<file path="config.mk">
export PLATFORM = asap7
export DESIGN_NAME = hack_kbd
export DESIGN_NICKNAME = d
export VERILOG_FILES = /design/src/rtl/hack_kbd.sv
export SDC_FILE = /design/constraint.sdc
export NUM_CORES = 1
export LEC_CHECK = 0
export ABC_AREA = 1
export BUFFER_PORTS_ARGS = -buffer_cell BUFx2_ASAP7_75t_R
export CORE_AREA = 2 2 16.4 16.6
export CORNER = BC
export CTS_BUF_LIST = BUFx8_ASAP7_75t_R
export CTS_CLUSTER_SIZE = 25
export DETAILED_ROUTE_END_ITERATION = 8
export DIE_AREA = 0 0 18.4 18.6
export HOLD_SLACK_MARGIN = 12.0
export PLACE_DENSITY_LB_ADDON = 0.1
export SYNTH_ARGS = -nofsm -noshare
export SYNTH_HDL_FRONTEND = slang
export SYNTH_SLANG_ARGS = --single-unit
</file>
<file path="constraint.sdc">
# times in ps, capacitances in fF
create_clock -name clk_sys -period 320 [get_ports clk_sys]
set_input_delay 80 -clock clk_sys [delete_from_list [all_inputs] [get_ports clk_sys]]
set_output_delay 80 -clock clk_sys [all_outputs]
set_load 3 [all_outputs]
</file>
<file path="src/rtl/hack_kbd.sv">
// PS/2 set-2 to Hack keyboard translator: tracks shift/caps and a stack of held keys,
// so kbd_out always shows the most recently pressed key that is still down.
module hack_kbd #(
  parameter int STACK_DEPTH = 4,
  parameter bit CAPS_ENABLE = 1'b1,
  parameter int OUT_W       = 16,
  localparam int CW         = $clog2(STACK_DEPTH + 1)
) (
  input  logic             clk_sys,
  input  logic             reset_n,
  input  logic [10:0]      ps2_key,
  input  logic             clear,
  output logic [OUT_W-1:0] kbd_out,
  output logic             key_valid,
  output logic             overflow,
  output logic [CW-1:0]    held_count
);

  localparam logic [8:0] KEY_LSHIFT = 9'h012;
  localparam logic [8:0] KEY_RSHIFT = 9'h059;
  localparam logic [8:0] KEY_CAPS   = 9'h058;

  // Letters follow shift^caps (up); everything else follows shift alone (sh).
  function automatic logic [7:0] xlate(input logic [8:0] key, input logic up, input logic sh);
    logic [7:0] lc, pl, su;
    lc = 8'd0;
    pl = 8'd0;
    su = 8'd0;
    if (!key[8]) begin
      case (key[7:0])
        8'h1C: lc = "a";  8'h32: lc = "b";  8'h21: lc = "c";  8'h23: lc = "d";
        8'h24: lc = "e";  8'h2B: lc = "f";  8'h34: lc = "g";  8'h33: lc = "h";
        8'h43: lc = "i";  8'h3B: lc = "j";  8'h42: lc = "k";  8'h4B: lc = "l";
        8'h3A: lc = "m";  8'h31: lc = "n";  8'h44: lc = "o";  8'h4D: lc = "p";
        8'h15: lc = "q";  8'h2D: lc = "r";  8'h1B: lc = "s";  8'h2C: lc = "t";
        8'h3C: lc = "u";  8'h2A: lc = "v";  8'h1D: lc = "w";  8'h22: lc = "x";
        8'h35: lc = "y";  8'h1A: lc = "z";
        default: lc = 8'd0;
      endcase
      case (key[7:0])
        8'h16: {pl, su} = "1!";  8'h1E: {pl, su} = "2@";  8'h26: {pl, su} = "3#";
        8'h25: {pl, su} = "4$";  8'h2E: {pl, su} = "5%";  8'h36: {pl, su} = "6^";
        8'h3D: {pl, su} = "7&";  8'h3E: {pl, su} = "8*";  8'h46: {pl, su} = "9(";
        8'h45: {pl, su} = "0)";  8'h0E: {pl, su} = "`~";  8'h4E: {pl, su} = "-_";
        8'h55: {pl, su} = "=+";  8'h54: {pl, su} = "[{";  8'h5B: {pl, su} = "]}";
        8'h5D: {pl, su} = {8'd92, 8'd124}; 8'h4C: {pl, su} = ";:";
        8'h52: {pl, su} = {8'd39, 8'd34};
        8'h41: {pl, su} = ",<";  8'h49: {pl, su} = ".>";  8'h4A: {pl, su} = "/?";
        // keypad without E0 prefix yields its printed character
        8'h70: {pl, su} = "00";  8'h69: {pl, su} = "11";  8'h72: {pl, su} = "22";
        8'h7A: {pl, su} = "33";  8'h6B: {pl, su} = "44";  8'h73: {pl, su} = "55";
        8'h74: {pl, su} = "66";  8'h6C: {pl, su} = "77";  8'h75: {pl, su} = "88";
        8'h7D: {pl, su} = "99";  8'h71: {pl, su} = "..";  8'h7C: {pl, su} = "**";
        8'h7B: {pl, su} = "--";  8'h79: {pl, su} = "++";  8'h29: {pl, su} = "  ";
        8'h5A: {pl, su} = {8'd128, 8'd128};  8'h66: {pl, su} = {8'd129, 8'd129};
        8'h76: {pl, su} = {8'd140, 8'd140};  8'h05: {pl, su} = {8'd141, 8'd141};
        8'h06: {pl, su} = {8'd142, 8'd142};  8'h04: {pl, su} = {8'd143, 8'd143};
        8'h0C: {pl, su} = {8'd144, 8'd144};  8'h03: {pl, su} = {8'd145, 8'd145};
        8'h0B: {pl, su} = {8'd146, 8'd146};  8'h83: {pl, su} = {8'd147, 8'd147};
        8'h0A: {pl, su} = {8'd148, 8'd148};  8'h01: {pl, su} = {8'd149, 8'd149};
        8'h09: {pl, su} = {8'd150, 8'd150};  8'h78: {pl, su} = {8'd151, 8'd151};
        8'h07: {pl, su} = {8'd152, 8'd152};
        default: {pl, su} = 16'd0;
      endcase
    end else begin
      case (key[7:0])
        8'h5A: pl = 8'd128;  8'h6B: pl = 8'd130;  8'h75: pl = 8'd131;  8'h74: pl = 8'd132;
        8'h72: pl = 8'd133;  8'h6C: pl = 8'd134;  8'h69: pl = 8'd135;  8'h7D: pl = 8'd136;
        8'h7A: pl = 8'd137;  8'h70: pl = 8'd138;  8'h71: pl = 8'd139;  8'h4A: pl = "/";
        default: pl = 8'd0;
      endcase
      su = pl;
    end
    if (lc != 8'd0) return up ? (lc - 8'd32) : lc;
    return sh ? su : pl;
  endfunction

  // Stage 1: decoded event
  logic       prev_tog_q, ev_vld_q, ev_make_q, clr_q;
  logic [8:0] ev_key_q;

  always_ff @(posedge clk_sys) begin
    prev_tog_q <= ps2_key[10];
    if (!reset_n) begin
      ev_vld_q  <= 1'b0;
      ev_make_q <= 1'b0;
      ev_key_q  <= '0;
      clr_q     <= 1'b0;
    end else begin
      ev_vld_q  <= (ps2_key[10] != prev_tog_q) && !clear;
      ev_make_q <= ps2_key[9];
      ev_key_q  <= ps2_key[8:0];
      clr_q     <= clear;
    end
  end

  // Stage 2: held-key stack (entry 0 = oldest, entry cnt_q-1 = top) and modifiers
  logic [8:0]    stk_q [STACK_DEPTH];
  logic [8:0]    stk_d [STACK_DEPTH];
  logic [CW-1:0] cnt_q, cnt_d, hit_idx;
  logic          lsh_q, lsh_d, rsh_q, rsh_d, caps_q, caps_d, ovf_q, ovf_d;
  logic          hit, mappable;

  always_comb begin
    stk_d    = stk_q;
    cnt_d    = cnt_q;
    lsh_d    = lsh_q;
    rsh_d    = rsh_q;
    caps_d   = caps_q;
    ovf_d    = ovf_q;
    hit      = 1'b0;
    hit_idx  = '0;
    mappable = xlate(ev_key_q, 1'b0, 1'b0) != 8'd0;
    for (int i = 0; i < STACK_DEPTH; i++) begin
      if (!hit && CW'(i) < cnt_q && stk_q[i] == ev_key_q) begin
        hit     = 1'b1;
        hit_idx = CW'(i);
      end
    end
    if (clr_q) begin
      cnt_d = '0;
      lsh_d = 1'b0;
      rsh_d = 1'b0;
      ovf_d = 1'b0;
    end else if (ev_vld_q) begin
      case (ev_key_q)
        KEY_LSHIFT: lsh_d = ev_make_q;
        KEY_RSHIFT: rsh_d = ev_make_q;
        KEY_CAPS:   if (ev_make_q && CAPS_ENABLE) caps_d = ~caps_q;
        default: begin
          if (ev_make_q) begin
            if (!hit && mappable) begin
              if (cnt_q < CW'(STACK_DEPTH)) begin
                for (int i = 0; i < STACK_DEPTH; i++)
                  if (CW'(i) == cnt_q) stk_d[i] = ev_key_q;
                cnt_d = cnt_q + CW'(1);
              end else begin
                for (int i = 0; i < STACK_DEPTH - 1; i++) stk_d[i] = stk_q[i+1];
                stk_d[STACK_DEPTH-1] = ev_key_q;
                ovf_d = 1'b1;
              end
            end
          end else if (hit) begin
            for (int i = 0; i < STACK_DEPTH - 1; i++)
              if (CW'(i) >= hit_idx) stk_d[i] = stk_q[i+1];
            cnt_d = cnt_q - CW'(1);
          end
        end
      endcase
    end
  end

  always_ff @(posedge clk_sys) begin
    if (!reset_n) begin
      for (int i = 0; i < STACK_DEPTH; i++) stk_q[i] <= '0;
      cnt_q  <= '0;
      lsh_q  <= 1'b0;
      rsh_q  <= 1'b0;
      caps_q <= 1'b0;
      ovf_q  <= 1'b0;
    end else begin
      stk_q  <= stk_d;
      cnt_q  <= cnt_d;
      lsh_q  <= lsh_d;
      rsh_q  <= rsh_d;
      caps_q <= caps_d;
      ovf_q  <= ovf_d;
    end
  end

  // Stage 3: translate the top entry with the live modifier state
  logic [8:0] top_key;
  logic [7:0] xl;
  logic       shift;
  logic [OUT_W-1:0] kbd_q;
  logic       kv_q;

  assign shift = lsh_q | rsh_q;

  always_comb begin
    top_key = '0;
    for (int i = 0; i < STACK_DEPTH; i++)
      if (CW'(i + 1) == cnt_q) top_key = stk_q[i];
    xl = (cnt_q == '0) ? 8'd0 : xlate(top_key, shift ^ caps_q, shift);
  end

  always_ff @(posedge clk_sys) begin
    if (!reset_n) begin
      kbd_q <= '0;
      kv_q  <= 1'b0;
    end else begin
      kbd_q <= OUT_W'(xl);
      kv_q  <= (xl != 8'd0);
    end
  end

  assign kbd_out    = kbd_q;
  assign key_valid  = kv_q;
  assign overflow   = ovf_q;
  assign held_count = cnt_q;

endmodule

</file>
---- Yosys cells after proc, flatten, opt, wreduce, memory -nomap -nowiden ----
Memories as Yosys holds them, arrays and structs flattened. A register that Yosys moved wholly into a read port is not among the register bits.
Cells that the tools add are included.
storage, ports and cells
  memories ................................ 2
  bits of input ports ..................... 14
  output and inout bits ................... 21
  register bits ........................... 73
  bits in read-only memories .............. 1792
cells by class
  magnitude comparators ................... 8
  bitwise logic cells ..................... 7
  $add $sub $neg .......................... 3
  multiplexer cells ....................... 50
  equality and inequality tests ........... 120
  reduce and logical (&&, ||, !) cells .... 60
memory list
  name             depth  width  rd ports  clocked after memory_dff  wr ports  RTL line  text
  (no name shown)  128    7      1         0                         0         30        case (key[7:0])
  (no name shown)  128    7      1         1                         0         30
operator list
  operator                                       number
  one-hot mux 8 bit (39 select lines)            2
  == test 8 x 7 -> 1 bit, second input constant  60
  one-hot mux 8 bit (49 select lines)            1
  one-hot mux 8 bit (12 select lines)            2
  two-way mux 8 bit                              15
  == test 8 x 6 -> 1 bit, second input constant  14
  two-way mux 9 bit                              11
  == test 8 x 4 -> 1 bit, second input constant  10
  two-way mux 36 bit                             2
  == test 8 x 3 -> 1 bit, second input constant  8
  two-way mux 27 bit                             2
  OR reduction 2 bit                             27
  == test 9 bit                                  4
  == test 8 x 5 -> 1 bit, second input constant  4
  nonzero test 8 bit                             4
  AND reduction 7 bit                            3
  == test 9 x 7 -> 1 bit, second input constant  2
  two-way mux 3 bit                              6
  == test 8 x 1 -> 1 bit, second input constant  2
  == test 8 x 2 -> 1 bit, second input constant  2
  == test 8 bit, second input constant           2
  AND reduction 5 bit                            2
  == test 9 x 5 -> 1 bit, second input constant  1
  logical AND 1 bit                              9
  other kinds (26)                               53

---- Depth between registers and ports, before layout ----
Gate-level depths: netlist of the first run.
  word-level depth ........................ 19
  gate-level depth with buffers ........... 18
  gate-level depth less buffers ........... 16

---- Worst setup path after synthesis of the first run ----
OpenSTA, ideal clock, no wires.
  path kind ............................... reg2reg
  start point ............................. register cnt_q[2] (netlist: held_count[2])
  end point ............................... register stk_q[34] (netlist bit)
  stages on the path, launching flop included .. 15
  required time ........................... 304.8 ps
  data arrival time ....................... 293.3 ps
  path slack .............................. 11.4 ps
  library setup time ...................... 15.2 ps
  cells stage by stage .................... DFFHQNx1 > BUFx4f > BUFx6f > INVx4 > AO21x1 > AND4x1 > NAND3x1 > NAND2x1 > NOR2x1 > NAND2x1 > AND3x1 > NAND2x1 > BUFx3 > AO21x1 > NOR2x1
on the way
  word-level cells in the longest chain between the ends .. 19
RTL lines
  what                                                                                          RTL line  text
  from (decl)                                                                                   100       logic [CW-1:0] cnt_q, cnt_d, hit_idx;
  from (signal assigned)                                                                        163       cnt_q <= cnt_d;
  parallel branches: the longest is 19 deep, another holds less-than comparator 1 x 3 -> 1 bit  n/a
  to (signal assigned)                                                                          162       stk_q <= stk_d;
  to (decl)                                                                                     98        logic [8:0] stk_q [STACK_DEPTH];
Several ways; the timed one is not identified. The select of a mux whose other input is x is not followed.
A chain may end at the register's enable or synchronous reset.

---- Worst setup path in the final report of the first run ----
  start point ............................. register cnt_q[2] (netlist: held_count[2])
  end point ............................... register kbd_q[5] (netlist: kbd_out[5])
on the way
  word-level cells in the longest chain between the ends .. 14
RTL lines
  what                                                             RTL line  text
  == test 1 x 3 -> 1 bit                                           183       if (CW'(i + 1) == cnt_q) top_key = stk_q[i];
  two-way mux 9 bit (4 in a row)                                   183
  memory (128 x 7 bit)                                             n/a
  two-way mux 8 bit                                                30
  two-way mux 8 bit                                                29        if (!key[8]) begin
  two-way mux 8 bit (no line)                                      n/a
  subtractor 8 x 6 -> 8 bit or nonzero test 8 bit (tied branches)  74        if (lc != 8'd0) return up ? (lc - 8'd32) : lc;
  two-way mux 8 bit or two-way mux 1 bit (tied branches)           74
  two-way mux 8 bit or two-way mux 1 bit (tied branches)           n/a
  two-way mux 8 bit                                                75        return sh ? su : pl;
  two-way mux 8 bit (*)                                            184       xl = (cnt_q == '0) ? 8'd0 : xlate(top_key, shift ^ caps_q, shift);
  to (signal assigned)                                             192       kbd_q <= OUT_W'(xl);
  to (decl)                                                        175       logic [OUT_W-1:0] kbd_q;
Mark *: on every way between the ends. The rest lies on a longest branch, timed or not. The select of a mux whose other input is x is not followed.

==> results.toml, run 1 <==
[run_status]
status = "complete, but fails checks"
violations = "setup timing"

[place]
place_inst = 1337
place.gp.congestion = 0.650
place_hpwl_mm = 2.68
port_buffers = 26

[layout]
fillers = 1140
n_antenna_cell = 0
synthToLayoutAreaGrowth_pct = 13.7
final_cell_mix = "NAND2x1, NOR2x1, BUFx3, INVx1, DFFHQNx1"
regArea_um2 = 20.7
multi_input_area_um2 = 98.7
layout-drive-gt1-share_pct = 32.1
finalNonFillerCells = 1405
final_common_cell = "NAND2x1"
nNetsFinal = 1308

[floorplanning]
rows = 53
die_h_um = 18.6
initial_core_util_pct = 63.0
die_area_um2 = 342
core_area_um2 = 205
die_w_um = 18.4
ios = 35

[synth]
ys_warn_count = 1
synthCells = 1167
yosysSeqAreaShare_pct = 16.0
ys_types = 40
syn_area_um2 = 129
avgSynthCellArea_um2 = 0.111
ys_seq_elements = 71

[critical_path]
worstReg2RegStart = "held_count[2]$_SDFFE_PP0P_"
max_stage_delay_ps = 59
required_ps = 359
cp-end-kind = "register"
worstPathArrival_ps = 360
path_class = "reg2reg"
slowest_stage = "DFFHQNx2"
timing.reg2reg.setup_slack_ps = -0.2
crit_path_frequent_cell = "NAND2x2"
setup.worst_path.start_class = "register"
crit_chain = "NAND2x2, NOR2x2, BUFx6f, NAND2x2, INVx2, NOR2x1, NAND2x2, NAND2x2, NOR2x2, BUFx3, NAND2x2, AND3x1, NAND3x1, NOR2x1, NAND2x1, AOI21x1, NOR2x1"
r2r-end = "kbd_out[5]$_SDFF_PN0_"
worstSetupEndpoint = "kbd_out[5]$_SDFF_PN0_"
worstRegToRegCells = 17
cp_max_fo = 6
startpoint = "held_count[2]$_SDFFE_PP0P_"

[timing]
min_period_ps = 320
slew_viol_final = 0
fin_skew_ps = 3.66
max_slew_margin_pct = 51.3
tightest_slew_ps = 156
fmax_mhz = 3120
timing.final.crit_share_pct = 100
setup_ws_ps = -0.239
hold_viol_final = 0
final-setup-viol-count = 1
rsz0062_at_grt = "true"

[cts]
numCtsBuffers = 9
cts_tree = "done"
clk_pin_slew_ps = 14
clock_sinks = 71
cts_hold_buffers = 0
htree_levels = 3
cts-root-buf = "BUFx8"
cts_max_path_buffers = 2
clk_latency_ps = 43

[run]
maxCapViolCount = 0

[detailed_routing]
post_drt_via_cell_ratio = 7.71
finalWirelength_mm = 3.38
drcViolationCount = 0
vias = 10800
wl_per_cell_um = 2.40
drt_pass1_iterations = 4
drtIter0Drc = 176
final_antenna_net_count = 0

[grt]
grt-ovfl-total = 0
grt_pass1_wl_mm = 5.01
grt.total_usage_pct = 11.4
grt_max_degree = 43
grt_pass1_vias = 9319

[pwr]
cellLeakagePower_nw = 110
p_per_area_mw_per_mm2 = 5520
power_mw = 0.810
ir_drop_mv = 2.71

[min_path]
hp-class = "reg2reg"
-- Yosys cell counts, drive strengths merged --
cell type | instances | area share (%)
AND4 | 20 | 1.6
AO22 | 4 | 0.41
AND2 | 40 | 2.7
XNOR2 | 19 | 2.4
AO221 | 1 | 0.11
OR2 | 2 | 0.14
NAND2 | 228 | 17
AOI221 | 2 | 0.32
XOR2 | 4 | 0.50
OR4 | 3 | 0.24
OA22 | 1 | 0.11
AOI211 | 7 | 0.95
NOR3 | 24 | 3.0
INV | 126 | 4.4
OA21 | 63 | 5.0
NAND3 | 52 | 6.6
AO32 | 2 | 0.18
OAI22 | 11 | 1.2
DFFHQN | 71 | 16
BUF | 64 | 4.1
OR5 | 1 | 0.090
AOI22 | 12 | 1.4
AOI21 | 53 | 4.8
AND5 | 3 | 0.27
OA211 | 8 | 0.72
AO21 | 60 | 4.1
AND3 | 62 | 4.2
NOR2 | 157 | 12
OAI21 | 65 | 5.9
OR3 | 1 | 0.068
TIELO | 1 | 0.034
-- power by group --
group	internal, mW	leakage [nW]	switching (mW)	total (mW)
combinational	0.0674	96.9	0.105	0.173
sequential	0.340	11.7	0.00574	0.346
clock	0.150	1.82	0.142	0.292
total	0.557	110	0.253	0.810
-- routing by layer --
| layer | share of wire (%) | vias to the layer above | wire length [um] | global-route usage, % |
|---|---|---|---|---|
| M1 | - | 4097 | - | - |
| M2 | 36 | 5775 | 1220 | 26.7 |
| M3 | 47 | 875 | 1590 | 22.5 |
| M4 | 15 | 91 | 504 | 4.41 |
| M5 | 1.8 | 0 | 60 | 1.76 |
| M6 | 0 | 0 | 0 | 0 |
| M7 | 0 | - | 0 | 0 |
-- critical path, delay by kind of cell (launching register included) --
kind | cells | cell delay, ps
and+or+nand+nor | 13 | 189
buffers and inverters | 3 | 46
DFF | 1 | 59
AOI/OAI and AO/OA | 1 | 14
-- stage by stage --
stage          hold slack (ps)  util, %  worst slack [ps]  TNS, ps  instance area [um^2]
2_1_floorplan             35.3        -              11.4        0                   129
3_3_place_gp              36.4     67.5            -0.328   -0.341                   138
3_5_place_dp              36.4     67.5             -6.93    -18.7                   138
4_1_cts                   36.7     68.9             0.639        0                   141
5_1_grt                   37.0     71.7             -7.06    -21.6                   147
6_report                  36.8     71.7            -0.239   -0.239                   147
-- state kept, by name (all words and copies together), names as in the netlist, named ones only --
| signal | cells |
|---|---|
| caps_q | 1 |
| key_valid | 1 |
| held_count | 3 |
| ev_vld_q | 1 |
| lsh_q | 1 |
| stk_q | 36 |
| ev_make_q | 1 |
| ev_key_q | 9 |
| kbd_out | 8 |
| prev_tog_q | 1 |
| rsh_q | 1 |
| overflow | 1 |
| clr_q | 1 |
-- final cells by class --
| cell class | count | area share (%) |
|---|---|---|
| well taps | 106 | 2.11 |
| inverters | 126 | 3.88 |
| repair buffers | 173 | 10.9 |
| clock buffers | 10 | 1.19 |
| tie cells | 8 | 0.238 |
| flip-flops and latches | 71 | 14.1 |
| clock inverters | 6 | 0.298 |
| multi-input cells | 905 | 67.2 |
-- kinds of logic (layout without fill, tap and decap cells) --
family                    count (synthesis)  after routing  share of synthesized area (%)
DFF                                      71             71                           16.0
xor gates and xnor gates                 23             23                           2.86
and+or+nand+nor                         593            593                           47.5
AOI/OAI and AO/OA                       289            289                           25.1
buffers and inverters                   190            315                           8.47
other                                     1              8                         0.0339
-- repair_timing --
| action | 4_1_cts | 5_1_grt |
|---|---|---|
| setup buffers | 4 | 47 |
| endpoints found under the hold margin | 0 | 0 |
| resized for setup | 3 | 25 |
| gates cloned | 0 | 1 |
| pin swaps | 0 | 28 |
| endpoints found under the setup margin | 3 | 9 |
-- worst min path at each step --
stage | startpoint | end | slack, ps | cells past startpoint
after CTS | overflow$_SDFFE_PP0P_ | overflow$_SDFFE_PP0P_ | 37 | 1
after floorplan | overflow$_SDFFE_PP0P_ | overflow$_SDFFE_PP0P_ | 35 | 1
final | overflow$_SDFFE_PP0P_ | overflow$_SDFFE_PP0P_ | 37 | 1
after global routing | ps2_key[10] | prev_tog_q$_DFF_P_ | 37 | 1
after global placement | overflow$_SDFFE_PP0P_ | overflow$_SDFFE_PP0P_ | 36 | 1
after detailed placement | overflow$_SDFFE_PP0P_ | overflow$_SDFFE_PP0P_ | 36 | 1
Power figures use the tool's default switching activity.
==> inputs of run 2 (changes only) <==
--- a/config.mk
+++ b/config.mk
@@ -9,7 +9,6 @@
 export BUFFER_PORTS_ARGS = -buffer_cell BUFx2_ASAP7_75t_R
 export CORE_AREA = 2 2 16.4 16.6
 export CORNER = BC
-export CTS_BUF_LIST = BUFx8_ASAP7_75t_R
 export CTS_CLUSTER_SIZE = 25
 export DETAILED_ROUTE_END_ITERATION = 8
 export DIE_AREA = 0 0 18.4 18.6
==> results.toml, run 2 (same netlist as run 1, synthesis figures left out) <==
[floorplanning]
initial_core_util_pct = 63.0
core_area_um2 = 205
die_area_um2 = 342
rows = 53
ios = 35
die_w_um = 18.4
die_h_um = 18.6

[detailed_routing]
drcViolationCount = 0
drt_pass1_iterations = 4
post_drt_via_cell_ratio = 7.67
drtIter0Drc = 263
final_antenna_net_count = 0
vias = 10800
finalWirelength_mm = 3.40
wl_per_cell_um = 2.41

[pwr]
clkPwrFrac_pct = 37.0
cellLeakagePower_nw = 111
p_per_area_mw_per_mm2 = 5560
internal_power_mw = 0.571
ir_drop_mv = 2.42
p_sw_share_pct = 30.3
switching_power_mw = 0.248
p_comb_share_pct = 21.0
seqPwrFrac_pct = 41.9

[cts]
numCtsBuffers = 9
cts_hold_buffers = 0
clock_sinks = 71
clk_pin_slew_ps = 21
clk_latency_ps = 51
cts_tree = "done"
htree_levels = 3
cts_max_path_buffers = 2
cts-root-buf = "BUFx4"

[layout]
synthToLayoutAreaGrowth_pct = 14.2
finalNonFillerCells = 1408
final_core_util_pct = 72.0
n_antenna_cell = 0
top_register = "stk_q"
largest_register_ffs = 36
fillers = 1127
final_cell_mix = "NAND2x1, NOR2x1, BUFx3, INVx1, DFFHQNx1"
regArea_um2 = 20.7
multi_input_area_um2 = 99.0
final_common_cell = "NAND2x1"
postLayoutCellArea_um2 = 147
nNetsFinal = 1311
layout-drive-gt1-share_pct = 32.7

[timing]
setup_ws_ps = -3.87
min_period_ps = 324
hold_slack_ps = 30.2
rsz0062_at_grt = "true"
max_slew_margin_pct = 52.0
hold_viol_final = 0
timing.final.crit_share_pct = 101
tightest_slew_ps = 154
slew_viol_final = 0
fin_skew_ps = 4.06
fmax_mhz = 3090
final-setup-viol-count = 1

[place]
port_buffers = 26
place_inst = 1337
place.gp.congestion = 0.650
place_area_um2 = 138
preCtsSetupSlack_ps = -6.93
place_hpwl_mm = 2.68

[critical_path]
worstRegToRegCells = 14
max_stage_delay_ps = 50
cpLargestDelayFamily = "simple AND/OR/NAND/NOR gates"
cp-end-kind = "register"
slowest_stage = "DFFHQNx2"
path_class = "reg2reg"
required_ps = 357
crit_chain = "BUFx6f, NAND3x1, NAND2x1, NOR2x2, NAND2x2, NOR2x2, NAND2x1, INVx1, NAND2x1, NAND3x1, NOR3x1, OAI21x1, NOR2x1, AOI21x1"
cp_max_fo = 27
cp_num_cells = 14
path_buf_inv = 2
crit_path_frequent_cell = "NAND2x1"
setup.worst_path.start_class = "register"
worstPathArrival_ps = 361

[grt]
grt.total_usage_pct = 11.5
grt-ovfl-total = 0
grt_pass1_wl_mm = 5.02
grt_pass1_vias = 9325
grt_max_degree = 43

[run]
maxCapViolCount = 0

[run_status]
violations = "setup timing"
status = "complete, but fails checks"

[min_path]
hp-class = "in2reg"
whs_path_depth = 1
-- run 2: changes by cell type in the layout (fill, tap and decap cells not counted), moves of 2 or more --
cell     previous run  this run
NAND2x2            50        52
NAND2x1           178       176
BUFx12              0         2
BUFx4               1         9
BUFx3             126       129
BUFx4f              0         2
BUFx8              10         0
INVx1             116       113
-- run 2: per-stage QoR --
step / TNS, ps / total power [mW]
floorplan: 0 / 0.500
global placement: -0.341 / 0.523
detailed placement: -18.7 / 0.524
CTS: 0 / 0.816
global route: -23.8 / 0.836
finish: -3.87 / 0.820
-- run 2: final timing paths --
kind	to	slack (ps)	from
worst max-delay path	key_valid$_SDFF_PN0_	-4	held_count[2]$_SDFFE_PP0P_
worst max register to register	key_valid$_SDFF_PN0_	-4	held_count[2]$_SDFFE_PP0P_
worst min-delay path	prev_tog_q$_DFF_P_	30	ps2_key[10]
worst min register to register	overflow$_SDFFE_PP0P_	36	overflow$_SDFFE_PP0P_
-- run 2: repair_timing --
item,4_1_cts,5_1_grt
pin swaps,2,45
setup endpoints to repair,4,8
cloned,0,0
gates resized for setup,5,29
setup buffers,2,54
-- run 2: cell type report --
type                            instances  share of cell area (%)
Tap cell                              106                    2.10
Sequential cell                        71                    14.1
Tie cell                                8                   0.237
Clock inverter                          2                   0.129
Clock buffer                           14                    1.36
Inverter                              126                    3.89
Multi-Input combinational cell        905                    67.2
Timing Repair Buffer                  176                    11.1
-- run 2: layer usage --
metal	vias up	GRT usage, %	wire, um
M7	-	0	0
M6	0	0	2
M5	4	1.83	57
M4	65	4.37	506
M3	854	22.6	1630
M2	5777	26.7	1200
M1	4102	-	-
-- run 2: power groups by stage --
stage          Clock, mW  Combinational [mW]  Sequential [mW]
2_1_floorplan          0               0.146            0.354
3_3_place_gp           0               0.167            0.357
3_5_place_dp           0               0.167            0.357
4_1_cts            0.304               0.168            0.344
5_1_grt            0.315               0.178            0.344
6_report           0.304               0.173            0.344
==> inputs of run 3 (changes only) <==
--- a/config.mk
+++ b/config.mk
@@ -13,7 +13,7 @@
 export DETAILED_ROUTE_END_ITERATION = 8
 export DIE_AREA = 0 0 18.4 18.6
 export HOLD_SLACK_MARGIN = 12.0
-export PLACE_DENSITY_LB_ADDON = 0.1
+export PLACE_DENSITY = 0.81
 export SYNTH_ARGS = -nofsm -noshare
 export SYNTH_HDL_FRONTEND = slang
 export SYNTH_SLANG_ARGS = --single-unit
==> constraint.sdc (replaced) <==
# times in ps, capacitances in fF
create_clock -name clk_sys -period 320 [get_ports clk_sys]
set_input_delay 80 -clock clk_sys [delete_from_list [all_inputs] [get_ports clk_sys]]
set_output_delay 80 -clock clk_sys [all_outputs]
set_load 0.5 [all_outputs]
==> results.toml, run 3 (same netlist as run 1, synthesis figures left out) <==
[layout]
finalNonFillerCells = 1389
n_antenna_cell = 0
top_register = "stk_q"
nNetsFinal = 1292
largest_register_ffs = 36
final_cell_mix = "NAND2x1, NOR2x1, INVx1, BUFx3, DFFHQNx1"
final_core_util_pct = 71.0
synthToLayoutAreaGrowth_pct = 12.6
postLayoutCellArea_um2 = 145
layout-drive-gt1-share_pct = 31.1
final_common_cell = "NAND2x1"

[min_path]
hold_end = "prev_tog_q$_DFF_P_"
whs_path_depth = 1
hp-class = "in2reg"
worstHoldStart = "ps2_key[10]"

[detailed_routing]
final_antenna_net_count = 0
post_drt_via_cell_ratio = 7.83
drtIter0Drc = 232
drcViolationCount = 0
finalWirelength_mm = 3.37
vias = 10900
wl_per_cell_um = 2.42
drt_pass1_iterations = 4

[critical_path]
worstPathArrival_ps = 354
timing.reg2reg.setup_slack_ps = 4
path_class = "reg2reg"
r2r-end = "key_valid$_SDFF_PN0_"
cp_max_fo = 7
setup.worst_path.start_class = "register"
worstRegToRegCells = 17
cp-end-kind = "register"
worstReg2RegStart = "held_count[0]$_SDFFE_PP0P_"
required_ps = 358

[cts]
clk_latency_ps = 51
clk_pin_slew_ps = 22
htree_levels = 3
cts-root-buf = "BUFx4"
clock_sinks = 71
cts_hold_buffers = 0
cts_max_path_buffers = 2
numCtsBuffers = 9
cts_tree = "done"

[timing]
final-setup-viol-count = 0
fin_skew_ps = 5.10
rsz0062_at_grt = "true"
max_slew_margin_pct = 53.4
fmax_mhz = 3160
min_period_ps = 316
timing.final.crit_share_pct = 98.8
tightest_slew_ps = 149
hold_viol_final = 0
slew_viol_final = 0
hold_slack_ps = 29.5

[floorplanning]
core_area_um2 = 205
die_w_um = 18.4
rows = 53
die_area_um2 = 342
initial_core_util_pct = 63.0
die_h_um = 18.6
ios = 35

[grt]
grt_max_degree = 43
grt_pass1_wl_mm = 4.92
grt-ovfl-total = 0
grt_pass1_vias = 9193
grt.total_usage_pct = 11.1

[pwr]
cellLeakagePower_nw = 108
ir_drop_mv = 2.48
p_per_area_mw_per_mm2 = 5440

[place]
place_inst = 1328
place.gp.congestion = 0.707
port_buffers = 26
place_hpwl_mm = 2.62
place_area_um2 = 137

[run]
maxCapViolCount = 0

[run_status]
status = "completed"
run 3: changes by cell type in the layout (fill, tap and decap cells not counted), sizes merged:
| cell | change |
|---|---|
| CKINVDC | +2 |
| INV | +1 |
| BUF | -22 |
run 3: worst max-delay path by stage:
stage	startpoint	endpoint	slack, ps	depth (start not counted)
after floorplan	held_count[2]$_SDFFE_PP0P_	stk_q[34]$_SDFFE_PN0P_	14	14
after global placement	held_count[0]$_SDFFE_PP0P_	kbd_out[4]$_SDFF_PN0_	5	16
after detailed placement	held_count[0]$_SDFFE_PP0P_	kbd_out[4]$_SDFF_PN0_	4	16
after CTS	held_count[0]$_SDFFE_PP0P_	key_valid$_SDFF_PN0_	1	16
after global routing	held_count[2]$_SDFFE_PP0P_	key_valid$_SDFF_PN0_	-3	16
final	held_count[0]$_SDFFE_PP0P_	key_valid$_SDFF_PN0_	4	17
run 3: where the power goes:
group / internal (mW) / leakage, nW / switching [mW]
logic: 0.0655 / 94.8 / 0.103
clock network: 0.130 / 1.66 / 0.150
registers: 0.338 / 11.7 / 0.00497
total: 0.533 / 108 / 0.257
run 3: stage by stage:
stage	TNS (ps)	power, mW	setup slack [ps]
after global placement	0	0.518	5.04
after CTS	0	0.786	1.24
after global routing	-6.93	0.806	-3.35
after detailed placement	0	0.519	3.66
final	0	0.790	3.96
after floorplan	0	0.498	14.5
run 3: what timing repair did:
action | 4_1_cts | 5_1_grt
setup buffers | 1 | 43
resized for setup | 1 | 25
gates cloned | 0 | 1
pin swaps | 2 | 27
setup endpoints to repair | 1 | 9
run 3: cell type report:
| cell class | instances | area [um^2] |
|---|---|---|
| clock inverter | 5 | 0.948 |
| clock buffer | 11 | 1.47 |
| tie | 8 | 0.350 |
| timing repair buffer | 157 | 14.5 |
| fill | 1028 | 59.5 |
| inverter | 126 | 5.73 |
| tap | 106 | 3.09 |
| multi-input combinational | 905 | 98.5 |
| sequential | 71 | 20.7 |
run 3: critical path, stage by stage (launching register included):
cell,delay (ps)
DFFHQNx1,40
BUFx6f,19
NAND2x2,15
BUFx6f,18
INVx3,9
NAND2x1,11
OAI21x1,16
NOR2x2,19
NAND2x2,20
NOR2x2,22
BUFx3,18
NAND2x1,10
AND3x1,19
NAND3x1,12
NOR2x1,15
NAND2x1,13
AOI21x1,11
AOI21x1,10
run 3: per-layer routing:
layer  vias to the layer above  wire length (um)  GRT usage (%)
M1                        4064                 -              -
M2                        5737              1070           24.9
M3                         976              1710           23.7
M4                          93               503           3.37
M5                           4                73           1.76
M6                           0                 3              0
M7                           -                 0              0
